--- config.mk ---
export PLATFORM = ihp-sg13g2
export DESIGN_NAME = lcd_timing_gen
export DESIGN_NICKNAME = d
export VERILOG_FILES = /design/src/rtl/lcd_timing_gen.sv
export SDC_FILE = /design/constraint.sdc
export NUM_CORES = 1
export LEC_CHECK = 0
export BUFFER_PORTS_ARGS = -buffer_cell sg13g2_buf_2
export CORE_MARGIN = 25
export CORE_UTILIZATION = 35
export DETAILED_ROUTE_END_ITERATION = 16
export GPL_TIMING_DRIVEN = 0
export MAX_ROUTING_LAYER = Metal4
export PLACE_DENSITY = 0.62
export RECOVER_POWER = 25
export SKIP_CTS_REPAIR_TIMING = 1
export SYNTH_ARGS = -nofsm -noshare
export SYNTH_HDL_FRONTEND = slang
export SYNTH_SLANG_ARGS = --single-unit
--- constraint.sdc ---
create_clock -name pixel_clk -period 3.9 [get_ports pixel_clk]
set_input_delay 0.39 -clock pixel_clk [delete_from_list [all_inputs] [get_ports pixel_clk]]
set_output_delay 0.39 -clock pixel_clk [all_outputs]
set_load 0.01 [all_outputs]
--- src/rtl/lcd_timing_gen.sv ---
// lcd_timing_gen: raster timing generator and pixel formatter for a parallel
// RGB LCD panel.
//   pixel_clk            sole clock, rising edge
//   rst_n                synchronous active-low reset (overrides en)
//   en                   run enable; low freezes counters, pipeline and outputs
//   mode[1:0]            0 pix_in, 1 checker, 2 colour bars, 3 solid white
//   pix_in               upstream mono pixel, arrives PIPE_DELAY cycles after x/y
//   x, y, fetch          combinational active-area coordinates (0 when blanking)
//   line_start           h_cnt==0 pulse; frame_start: h_cnt==0 and v_cnt==0
//   de, hsync_n, vsync_n registered panel controls, PIPE_DELAY+1 cycles late
//   red, green, blue     registered colour channels, zero whenever de is low
module lcd_timing_gen #(
  parameter int H_ACTIVE   = 640,
  parameter int H_BLANK    = 160,
  parameter int V_ACTIVE   = 480,
  parameter int V_BLANK    = 45,
  parameter int HS_WIDTH   = 96,
  parameter int VS_WIDTH   = 2,
  parameter int PIPE_DELAY = 2,
  parameter int CW         = 8,
  localparam int XW = (H_ACTIVE > 1) ? $clog2(H_ACTIVE) : 1,
  localparam int YW = (V_ACTIVE > 1) ? $clog2(V_ACTIVE) : 1
) (
  input  logic          pixel_clk,
  input  logic          rst_n,
  input  logic          en,
  input  logic [1:0]    mode,
  input  logic          pix_in,
  output logic [XW-1:0] x,
  output logic [YW-1:0] y,
  output logic          fetch,
  output logic          line_start,
  output logic          frame_start,
  output logic          de,
  output logic          hsync_n,
  output logic          vsync_n,
  output logic [CW-1:0] red,
  output logic [CW-1:0] green,
  output logic [CW-1:0] blue
);
  localparam int H_TOTAL = H_ACTIVE + H_BLANK;
  localparam int V_TOTAL = V_ACTIVE + V_BLANK;
  localparam int HW      = $clog2(H_TOTAL);
  localparam int VW      = $clog2(V_TOTAL);
  localparam int BAR_W   = (H_ACTIVE >= 8) ? (H_ACTIVE / 8) : 1;
  localparam int PW      = 9;
  // Delay-line word: {fetch, hsync_n, vsync_n, mode[1:0], checker, bar[2:0]}
  localparam logic [PW-1:0] IDLE_WORD = 9'b011_00_0_000;

  logic [HW-1:0] h_cnt_q, h_cnt_d;
  logic [VW-1:0] v_cnt_q, v_cnt_d;
  logic [1:0]    mode_q, mode_d;
  logic [31:0]   h_ext_s, v_ext_s, bar_ext_s;
  logic          hs_low_s, vs_low_s, chk_s;
  logic [2:0]    bar_s;
  logic [1:0]    mode_eff_s;
  logic [PW-1:0] entry_s;
  logic [PW-1:0] tap_s [PIPE_DELAY+1];

  assign h_ext_s     = 32'(h_cnt_q);
  assign v_ext_s     = 32'(v_cnt_q);
  assign fetch       = (h_ext_s < 32'(H_ACTIVE)) && (v_ext_s < 32'(V_ACTIVE));
  assign x           = fetch ? XW'(h_cnt_q) : '0;
  assign y           = fetch ? YW'(v_cnt_q) : '0;
  assign line_start  = (h_cnt_q == '0);
  assign frame_start = line_start && (v_cnt_q == '0);

  assign hs_low_s  = (h_ext_s >= 32'(H_ACTIVE)) && (h_ext_s < 32'(H_ACTIVE + HS_WIDTH));
  assign vs_low_s  = (v_ext_s >= 32'(V_ACTIVE)) && (v_ext_s < 32'(V_ACTIVE + VS_WIDTH));
  assign chk_s     = h_ext_s[4] ^ v_ext_s[4];
  assign bar_ext_s = h_ext_s / 32'(BAR_W);
  assign bar_s     = (bar_ext_s > 32'd7) ? 3'd7 : bar_ext_s[2:0];
  // The first pixel of a frame already uses the mode being latched on that cycle.
  assign mode_eff_s = frame_start ? mode : mode_q;
  assign entry_s    = {fetch, ~hs_low_s, ~vs_low_s, mode_eff_s, chk_s, bar_s};

  // Next-state logic for the raster counters and the per-frame mode latch.
  always_comb begin
    h_cnt_d = h_cnt_q;
    v_cnt_d = v_cnt_q;
    mode_d  = mode_q;
    if (en) begin
      if (frame_start) begin
        mode_d = mode;
      end else begin
        mode_d = mode_q;
      end
      if (h_ext_s == 32'(H_TOTAL - 1)) begin
        h_cnt_d = '0;
        if (v_ext_s == 32'(V_TOTAL - 1)) begin
          v_cnt_d = '0;
        end else begin
          v_cnt_d = v_cnt_q + VW'(1);
        end
      end else begin
        h_cnt_d = h_cnt_q + HW'(1);
      end
    end else begin
      h_cnt_d = h_cnt_q;
    end
  end

  // Counter and mode registers.
  always_ff @(posedge pixel_clk) begin
    if (!rst_n) begin
      h_cnt_q <= '0;
      v_cnt_q <= '0;
      mode_q  <= 2'd0;
    end else begin
      h_cnt_q <= h_cnt_d;
      v_cnt_q <= v_cnt_d;
      mode_q  <= mode_d;
    end
  end

  // Delay line that aligns timing/control words with the upstream pixel.
  assign tap_s[0] = entry_s;
  for (genvar i = 1; i <= PIPE_DELAY; i++) begin : g_pipe
    logic [PW-1:0] stage_q;
    // One delay stage, frozen while en is low.
    always_ff @(posedge pixel_clk) begin
      if (!rst_n) begin
        stage_q <= IDLE_WORD;
      end else if (en) begin
        stage_q <= tap_s[i-1];
      end else begin
        stage_q <= stage_q;
      end
    end
    assign tap_s[i] = stage_q;
  end

  logic [PW-1:0] out_w_s;
  logic          r_on_s, g_on_s, b_on_s;
  assign out_w_s = tap_s[PIPE_DELAY];

  // Colour source selection for the aligned word.
  always_comb begin
    r_on_s = 1'b0;
    g_on_s = 1'b0;
    b_on_s = 1'b0;
    if (out_w_s[8]) begin
      case (out_w_s[5:4])
        2'd0:    begin r_on_s = pix_in;      g_on_s = pix_in;      b_on_s = pix_in;      end
        2'd1:    begin r_on_s = out_w_s[3];  g_on_s = out_w_s[3];  b_on_s = out_w_s[3];  end
        2'd2:    begin r_on_s = out_w_s[2];  g_on_s = out_w_s[1];  b_on_s = out_w_s[0];  end
        2'd3:    begin r_on_s = 1'b1;        g_on_s = 1'b1;        b_on_s = 1'b1;        end
        default: begin r_on_s = 1'b0;        g_on_s = 1'b0;        b_on_s = 1'b0;        end
      endcase
    end else begin
      r_on_s = 1'b0;
    end
  end

  logic          de_q, hs_q, vs_q;
  logic [CW-1:0] red_q, green_q, blue_q;

  // Panel output register stage.
  always_ff @(posedge pixel_clk) begin
    if (!rst_n) begin
      de_q    <= 1'b0;
      hs_q    <= 1'b1;
      vs_q    <= 1'b1;
      red_q   <= '0;
      green_q <= '0;
      blue_q  <= '0;
    end else if (en) begin
      de_q    <= out_w_s[8];
      hs_q    <= out_w_s[7];
      vs_q    <= out_w_s[6];
      red_q   <= {CW{r_on_s}};
      green_q <= {CW{g_on_s}};
      blue_q  <= {CW{b_on_s}};
    end else begin
      de_q    <= de_q;
      hs_q    <= hs_q;
      vs_q    <= vs_q;
      red_q   <= red_q;
      green_q <= green_q;
      blue_q  <= blue_q;
    end
  end

  assign de      = de_q;
  assign hsync_n = hs_q;
  assign vsync_n = vs_q;
  assign red     = red_q;
  assign green   = green_q;
  assign blue    = blue_q;
endmodule

# Word level (Yosys, flattened, before mapping)
# Index checks and enable logic that the tools add are counted.
# op_classes
reduce_logical,8
n_lt_le_gt_ge,7
multipliers,0
mux,12
n_eq_ne,5
div,1
shift,0
n_addsub,2
n_bitwise,3
# ops
op,count
divider 10 x 7 -> 32 bit (second input constant),1
> comparator 32 x 3 -> 1 bit (second input constant),1
2-to-1 mux 10 bit,3
adder 10 x 1 -> 10 bit (second input constant),2
equality test 10 bit (second input constant),2
logical NOT 10 bit,2
less-than comparator 10 bit (second input constant),2
less-than comparator 10 x 9 -> 1 bit (second input constant),2
one-hot mux 1 bit (4 select lines),3
greater-or-equal comparator 10 bit (second input constant),1
greater-or-equal comparator 10 x 9 -> 1 bit (second input constant),1
2-to-1 mux 9 bit,1
equality test 2 bit (second input constant),2
logical AND 1 bit,4
2-to-1 mux 1 bit,3
2-to-1 mux 3 bit,1
equality test 2 x 1 -> 1 bit (second input constant),1
logical NOT 2 bit,1
2-to-1 mux 2 bit,1
NOT 1 bit,2
AND reduction 2 bit,1
bitwise XOR 1 bit,1
# totals
romBits,0
ff_bits,46
wordCells,49
ramBits,0
latch_bits,0
mem_count,0
output_inout_bits,49
inputBits,6

# Longest topological paths before layout
# Gate-level depths: netlist (run 1).
# logic_depth
ltp_word,3
ltp_mapped,7
depth_no_buf,5

# Worst setup path after synthesis (run 1)
# OpenSTA, ideal clock, no wires.
# synth_timing
path_type,in2reg
startpoint,in en
endpoint,reg v_cnt_q[8]
stages,7
arrival_ns,1.315
slack_ns,2.463
setup_time_ns,0.122
path_buffers,2
t_required_ns,3.778
cell_sequence,and4_2 and3_1 buf_8 nand4_1 buf_4 nor4_2 mux2_1
# synth_via
elab_chain_cells,1
# synth_lines
item,line,text
start: declaration,26,"input logic en,"
AND reduction 2 bit (no source line),--,
end signal: assignment,111,v_cnt_q <= v_cnt_d;
end: declaration,51,"logic [VW-1:0] v_cnt_q, v_cnt_d;"
# No other way between the ends.
# A chain may end at the register's enable or synchronous reset.

# Worst setup path in the final report (run 1)
# layout_timing
startpoint,reg h_cnt_q[8]
endpoint,out x[5]
# layout_via
elab_chain_cells,3
# layout_lines
item,line,text
start: declaration,50,"logic [HW-1:0] h_cnt_q, h_cnt_d;"
start signal: assignment,110,h_cnt_q <= h_cnt_d;
less-than comparator 10 bit,62,assign fetch = (h_ext_s < 32'(H_ACTIVE)) && (v_ext_s < 32'(V_ACTIVE));
logical AND 1 bit,62,
2-to-1 mux 10 bit,63,assign x = fetch ? XW'(h_cnt_q) : '0;
end: declaration,29,"output logic [XW-1:0] x,"
# No other way between the ends.

==> flow_metrics.py, run 1 <==
metrics = {
    "sta": {
        "setup_tns_ns": 0,
        "rsz0062_at_grt": "no",
        "period_share_pct": 48.1,
        "relSlewSlack_pct": 86.8,
        "drv_fanout": 0,
        "max_freq_mhz": 534,
        "hold_violations": 0,
        "fin_crit_ns": 1.87,
        "drv_slew": 0,
        "fin_skew_ns": 0.00637,
        "tightest_slew_ns": 0.330,
        "setup_viol": 0,
    },
    "cells_and_area": {
        "multi_input_area_um2": 2030,
        "fillers": 803,
        "diodes": 0,
        "regArea_um2": 2160,
        "drive_gt1_share_pct": 12.8,
        "instances_no_fill": 439,
        "syn2layout_area_growth_pct": 23.4,
        "nets": 443,
    },
    "route": {
        "metal3_length_um": 4110,
        "vias_per_cell": 5.35,
        "drc": 0,
        "final_antenna_net_count": 0,
        "vias": 2349,
        "wirelength_um": 9810,
        "post_drt_wl_per_cell_um": 22.3,
        "wl_metal4_um": 254,
        "highest_layer": "Metal4",
        "drtIter0Drc": 125,
        "drt-metal2-wl_um": 5450,
        "firstDrtPassIters": 4,
    },
    "global_routing": {
        "antenna_found_initial": 0,
        "grt_max_degree": 9,
        "overflow": 0,
        "grt_use_total_pct": 7.01,
        "grt_pass1_vias": 2360,
        "grt_pass1_wl_um": 15100,
    },
    "power_and_ir_drop": {
        "power.density_nw_per_um2": 154,
        "ir_drop_v": 0.00252,
        "p_leak_uw": 0.442,
    },
    "clocking": {
        "clockBufferDepth": 2,
        "root_buffer": "buf_4",
        "htree_levels": 3,
        "cts_num_sinks": 44,
        "cts_tree": "built",
        "clk_pin_slew_worst_paths_ns": 0.05,
        "cts_buffers": 9,
        "clk_latency_ns": 0.24,
    },
    "critical_path": {
        "crit_type": "reg2out",
        "endpoint_kind": "output pin",
        "worstPathRequired_ns": 3.51,
        "start_kind": "register",
        "cp_data_arrival_time_ns": 1.48,
        "crit_fanout": 8,
        "rr_startpoint": "h_cnt_q[0]",
        "worstSetupStartpoint": "h_cnt_q[8]",
    },
    "floorplanning": {
        "die_area_um2": 27000,
        "core_area_um2": 12500,
        "boundaryPins": 55,
        "floorplan.die.width_um": 164,
        "n_tap_cell": 0,
        "die_h_um": 164,
        "initial_core_util_pct": 36.7,
        "rows": 29,
    },
    "placement": {
        "port_buffers": 54,
        "dp.cells": 426,
        "routabilityCongestion": 0.679,
        "dp_hpwl_um": 7830,
    },
    "synth": {
        "synthCells": 310,
        "yosys_warnings": 1,
        "synth_cell_types": 29,
        "avgSynthCellArea_um2": 14.7,
        "synth_common_cells": "dfrbpq_1, nand2_1, buf_1",
        "synth_area_um2": 4570,
        "yosysTopAreaCell": "dfrbpq_1",
        "synth-main-ff-cell": "dfrbpq_1",
        "yosysMostFrequentCell": "dfrbpq_1",
        "ys_ff_latch": 44,
        "seq_area_frac_synth_pct": 47.1,
        "synth.top_cell.area_share_pct": 47.1,
        "synth.area.top_cells": "dfrbpq_1, nand2_1, buf_1",
    },
    "min_path": {
        "hp-class": "reg2reg",
        "min_from": "g_pipe[1].stage_q[1]",
    },
    "status": {
        "outcome": "finished, final reports clean",
    },
    "flow_run": {
        "drv_cap": 0,
    },
}
-- final cells by class --
class	count	share of cell area, %
buffer	39	5.44
clock buffer	9	2.32
clock inverter	4	0.386
inverter	13	1.25
multi-input combinational	213	36.0
sequential	44	38.2
tie	44	5.66
timing repair buffer	73	10.7
-- critical path, stage by stage, from the launching register on --
cell	delay, ns
dfrbpq_1	0.19
buf_1	0.10
buf_1	0.16
o21ai_1	0.12
inv_1	0.05
nor3_1	0.11
buf_1	0.12
buf_1	0.18
and2_1	0.14
buf_2	0.09
-- logic make-up (layout without fill, tap and decap cells) --
kind of cell | Yosys count | count (layout) | synth area share [%]
buf+inv | 52 | 138 | 8.25
other cells | 1 | 44 | 0.159
xor+xnor | 15 | 15 | 4.76
simple gates | 151 | 151 | 29.2
mux | 4 | 4 | 1.59
flops | 44 | 44 | 47.1
compound gates | 43 | 43 | 8.89
-- path summary, 6_finish.rpt --
check | to | slack, ns | cells after the start
max | x[5] | 2.03 | 9
min | g_pipe[2].stage_q[1] | 0.30 | 2
max reg2reg | v_cnt_q[8] | 2.50 | 7
min reg2reg | g_pipe[2].stage_q[1] | 0.30 | 2
-- state kept, by name (all words and copies together) (netlist names) --
signal          flops
red                 1
g_pipe.stage_q     17
h_cnt_q            10
de                  1
green               1
blue                1
hsync_n             1
vsync_n             1
mode_q              1
v_cnt_q            10
-- layout by cell type, fill, tap and decap left out --
cell,instances
buf_1,69
dfrbpq_1,44
tiehi,44
buf_2,41
nand2_1,39
nor2_1,34
a21oi_1,23
and2_1,20
inv_1,17
o21ai_1,17
nor3_1,12
nand3_1,12
buf_4,10
xnor2_1,9
nand2b_1,7
nor4_1,6
xor2_1,6
nand4_1,4
mux2_1,4
nand3b_1,4
and3_1,3
a221oi_1,3
or4_1,2
nor4_2,2
or2_1,2
and4_2,1
buf_8,1
or3_1,1
nor2b_1,1
nor3_2,1
-- routing by layer --
layer / global-route usage (%) / up-vias
Metal5: - / -
Metal3: 7.30 / 50
Metal2: 13.7 / 1038
Metal1: - / 1261
Metal4: 0 / 0
-- through the flow --
stage / util, % / worst slack, ns / hold slack, ns / total power, uW / area, um2
after global placement: 43.1 / 2.33 / 0.281 / 675 / 5370
final: 45.2 / 2.03 / 0.302 / 866 / 5640
after floorplan: - / 2.46 / 0.265 / 656 / 4880
after CTS: 45.4 / 2.02 / 0.305 / 875 / 5660
after detailed placement: 44.2 / 2.29 / 0.289 / 679 / 5510
after global routing: 45.2 / 1.90 / 0.300 / 899 / 5640
-- power breakdown --
| part | internal [uW] | switching, uW |
|---|---|---|
| logic | 18.4 | 31.3 |
| clock network | 88.0 | 108 |
| registers | 615 | 5.53 |
(Power assumes the default switching activity.)
==> run 2: changes to the inputs <==
==> constraint.sdc (replaced) <==
create_clock -name pixel_clk -period 1.73 [get_ports pixel_clk]
set_input_delay 0.173 -clock pixel_clk [delete_from_list [all_inputs] [get_ports pixel_clk]]
set_output_delay 0.173 -clock pixel_clk [all_outputs]
set_load 0.01 [all_outputs]
==> run 2 against run 1 <==
Compared with the run above: via count is 0.21% higher; utilization barely moved; clock skew barely moved; routed wire length about the same; clock-buffer cell count did not move; flip-flop and latch count unchanged; die area unchanged; register-to-register slack worse by 2.2 ns; cell area about the same; global-route usage did not move; sequential power grew 130%; first-iteration DRC count rose by 4.8%; critical endpoint is now y[6]; highest routed layer unchanged.
==> flow_metrics.py, run 2 (synthesis results as in run 1) <==
metrics = {
    "sta": {
        "period_share_pct": 93.0,
        "setup_viol": 0,
        "max_freq_mhz": 621,
        "holdWs_ns": 0.108,
        "fin_skew_ns": 0.00627,
        "drv_fanout": 0,
        "setup_tns_ns": 0,
        "rsz0062_at_grt": "no",
        "fin_crit_ns": 1.61,
        "drv_slew": 0,
        "tightest_slew_ns": 0.329,
        "relSlewSlack_pct": 86.9,
        "hold_violations": 0,
    },
    "cells_and_area": {
        "diodes": 0,
        "layout_common_cells": "buf_1, dfrbpq_1, tiehi",
        "reg_top3": "g_pipe.stage_q (17), h_cnt_q (10), v_cnt_q (10)",
        "top_register": "g_pipe.stage_q",
        "nets": 443,
        "fillers": 802,
        "drive_gt1_share_pct": 12.5,
        "layout_commonest_cell": "buf_1",
        "syn2layout_area_growth_pct": 23.3,
        "post-route-util_pct": 45.2,
        "largest_register_ffs": 17,
    },
    "route": {
        "post_drt_wl_per_cell_um": 22.3,
        "final_antenna_net_count": 0,
        "wirelength_um": 9800,
        "drt-metal2-wl_um": 5490,
        "drc": 0,
        "drtIter0Drc": 131,
        "metal3_length_um": 4080,
        "wl_metal4_um": 236,
        "vias_per_cell": 5.36,
        "firstDrtPassIters": 4,
        "vias": 2354,
    },
    "global_routing": {
        "grt_use_total_pct": 7.01,
        "grt_max_degree": 9,
        "overflow": 0,
        "grt_pass1_vias": 2360,
        "grt_pass1_wl_um": 15100,
        "antenna_found_initial": 0,
    },
    "critical_path": {
        "rr_startpoint": "h_cnt_q[0]",
        "endpoint_kind": "output pin",
        "crit_type": "reg2out",
        "worstPathRequired_ns": 1.56,
        "crit_fanout": 8,
        "regToRegEndpoint": "v_cnt_q[8]",
        "worst-r2r-cell-count": 7,
        "regToRegSetupSlack_ns": 0.32,
        "start_kind": "register",
        "cp_data_arrival_time_ns": 1.44,
    },
    "power_and_ir_drop": {
        "ir_drop_v": 0.00577,
        "power.density_nw_per_um2": 346,
        "p_leak_uw": 0.442,
    },
    "clocking": {
        "clockBufferDepth": 2,
        "cts_buffers": 9,
        "cts_tree": "built",
        "cts_num_sinks": 44,
        "root_buffer": "buf_4",
        "clk_latency_ns": 0.24,
        "clk_pin_slew_worst_paths_ns": 0.05,
        "htree_levels": 3,
    },
    "floorplanning": {
        "n_tap_cell": 0,
        "die_area_um2": 27000,
        "rows": 29,
        "boundaryPins": 55,
        "initial_core_util_pct": 36.7,
        "core_area_um2": 12500,
        "floorplan.die.width_um": 164,
        "die_h_um": 164,
    },
    "min_path": {
        "min_to": "g_pipe[1].stage_q[5]",
        "min_path_cells": 3,
        "hp-class": "in2reg",
        "min_from": "mode[1]",
    },
    "status": {
        "outcome": "finished, final reports clean",
    },
    "placement": {
        "routabilityCongestion": 0.679,
        "dp_hpwl_um": 7830,
        "port_buffers": 54,
    },
    "flow_run": {
        "drv_cap": 0,
    },
}
-- run 2: critical path, cell delays in order, from the launching register on --
cell	delay [ns]
dfrbpq_1	0.19
buf_1	0.10
buf_1	0.16
o21ai_1	0.12
inv_1	0.05
nor3_1	0.11
buf_1	0.15
buf_2	0.13
and2_1	0.10
buf_2	0.09
-- run 2: worst max path at each step --
stage | start | end | slack (ns) | depth (start not counted)
2_1_floorplan | h_cnt_q[1] | v_cnt_q[8] | 0.45 | 7
3_3_place_gp | h_cnt_q[0] | v_cnt_q[7] | 0.35 | 7
3_5_place_dp | h_cnt_q[0] | v_cnt_q[8] | 0.34 | 7
4_1_cts | h_cnt_q[8] | x[1] | 0.06 | 9
5_1_grt | h_cnt_q[8] | y[4] | 0.009 | 9
6_report | h_cnt_q[8] | y[6] | 0.12 | 9
-- run 2: final cells by class --
type	count	area (um2)	share of cell area, %
Buffer	39	307	5.44
Tie cell	44	319	5.66
Timing Repair Buffer	73	602	10.7
Multi-Input combinational cell	213	2030	36.0
Clock buffer	9	131	2.32
Sequential cell	44	2160	38.2
Clock inverter	4	21.8	0.386
Inverter	13	70.8	1.25
-- run 2: through the flow --
| stage | power, uW | instance area, um2 | worst slack, ns | cells |
|---|---|---|---|---|
| 2_1_floorplan | 1480 | 4880 | 0.452 | 353 |
| 3_3_place_gp | 1520 | 5370 | 0.349 | 407 |
| 3_5_place_dp | 1530 | 5510 | 0.339 | 426 |
| 4_1_cts | 1970 | 5660 | 0.0625 | 439 |
| 5_1_grt | 2030 | 5640 | 0.00856 | 439 |
| 6_report | 1950 | 5640 | 0.120 | 439 |
-- run 2: power breakdown --
group          internal [uW]  switching (uW)
logic                   41.3            70.1
registers               1390            12.5
clock network            198             241
-- run 2: per-layer routing --
metal / share of wire [%] / GRT usage, % / vias up
Metal3: 42 / 7.30 / 61
Metal5: 0 / - / -
Metal4: 2.4 / 0 / 0
Metal1: - / - / 1258
Metal2: 56 / 13.7 / 1035
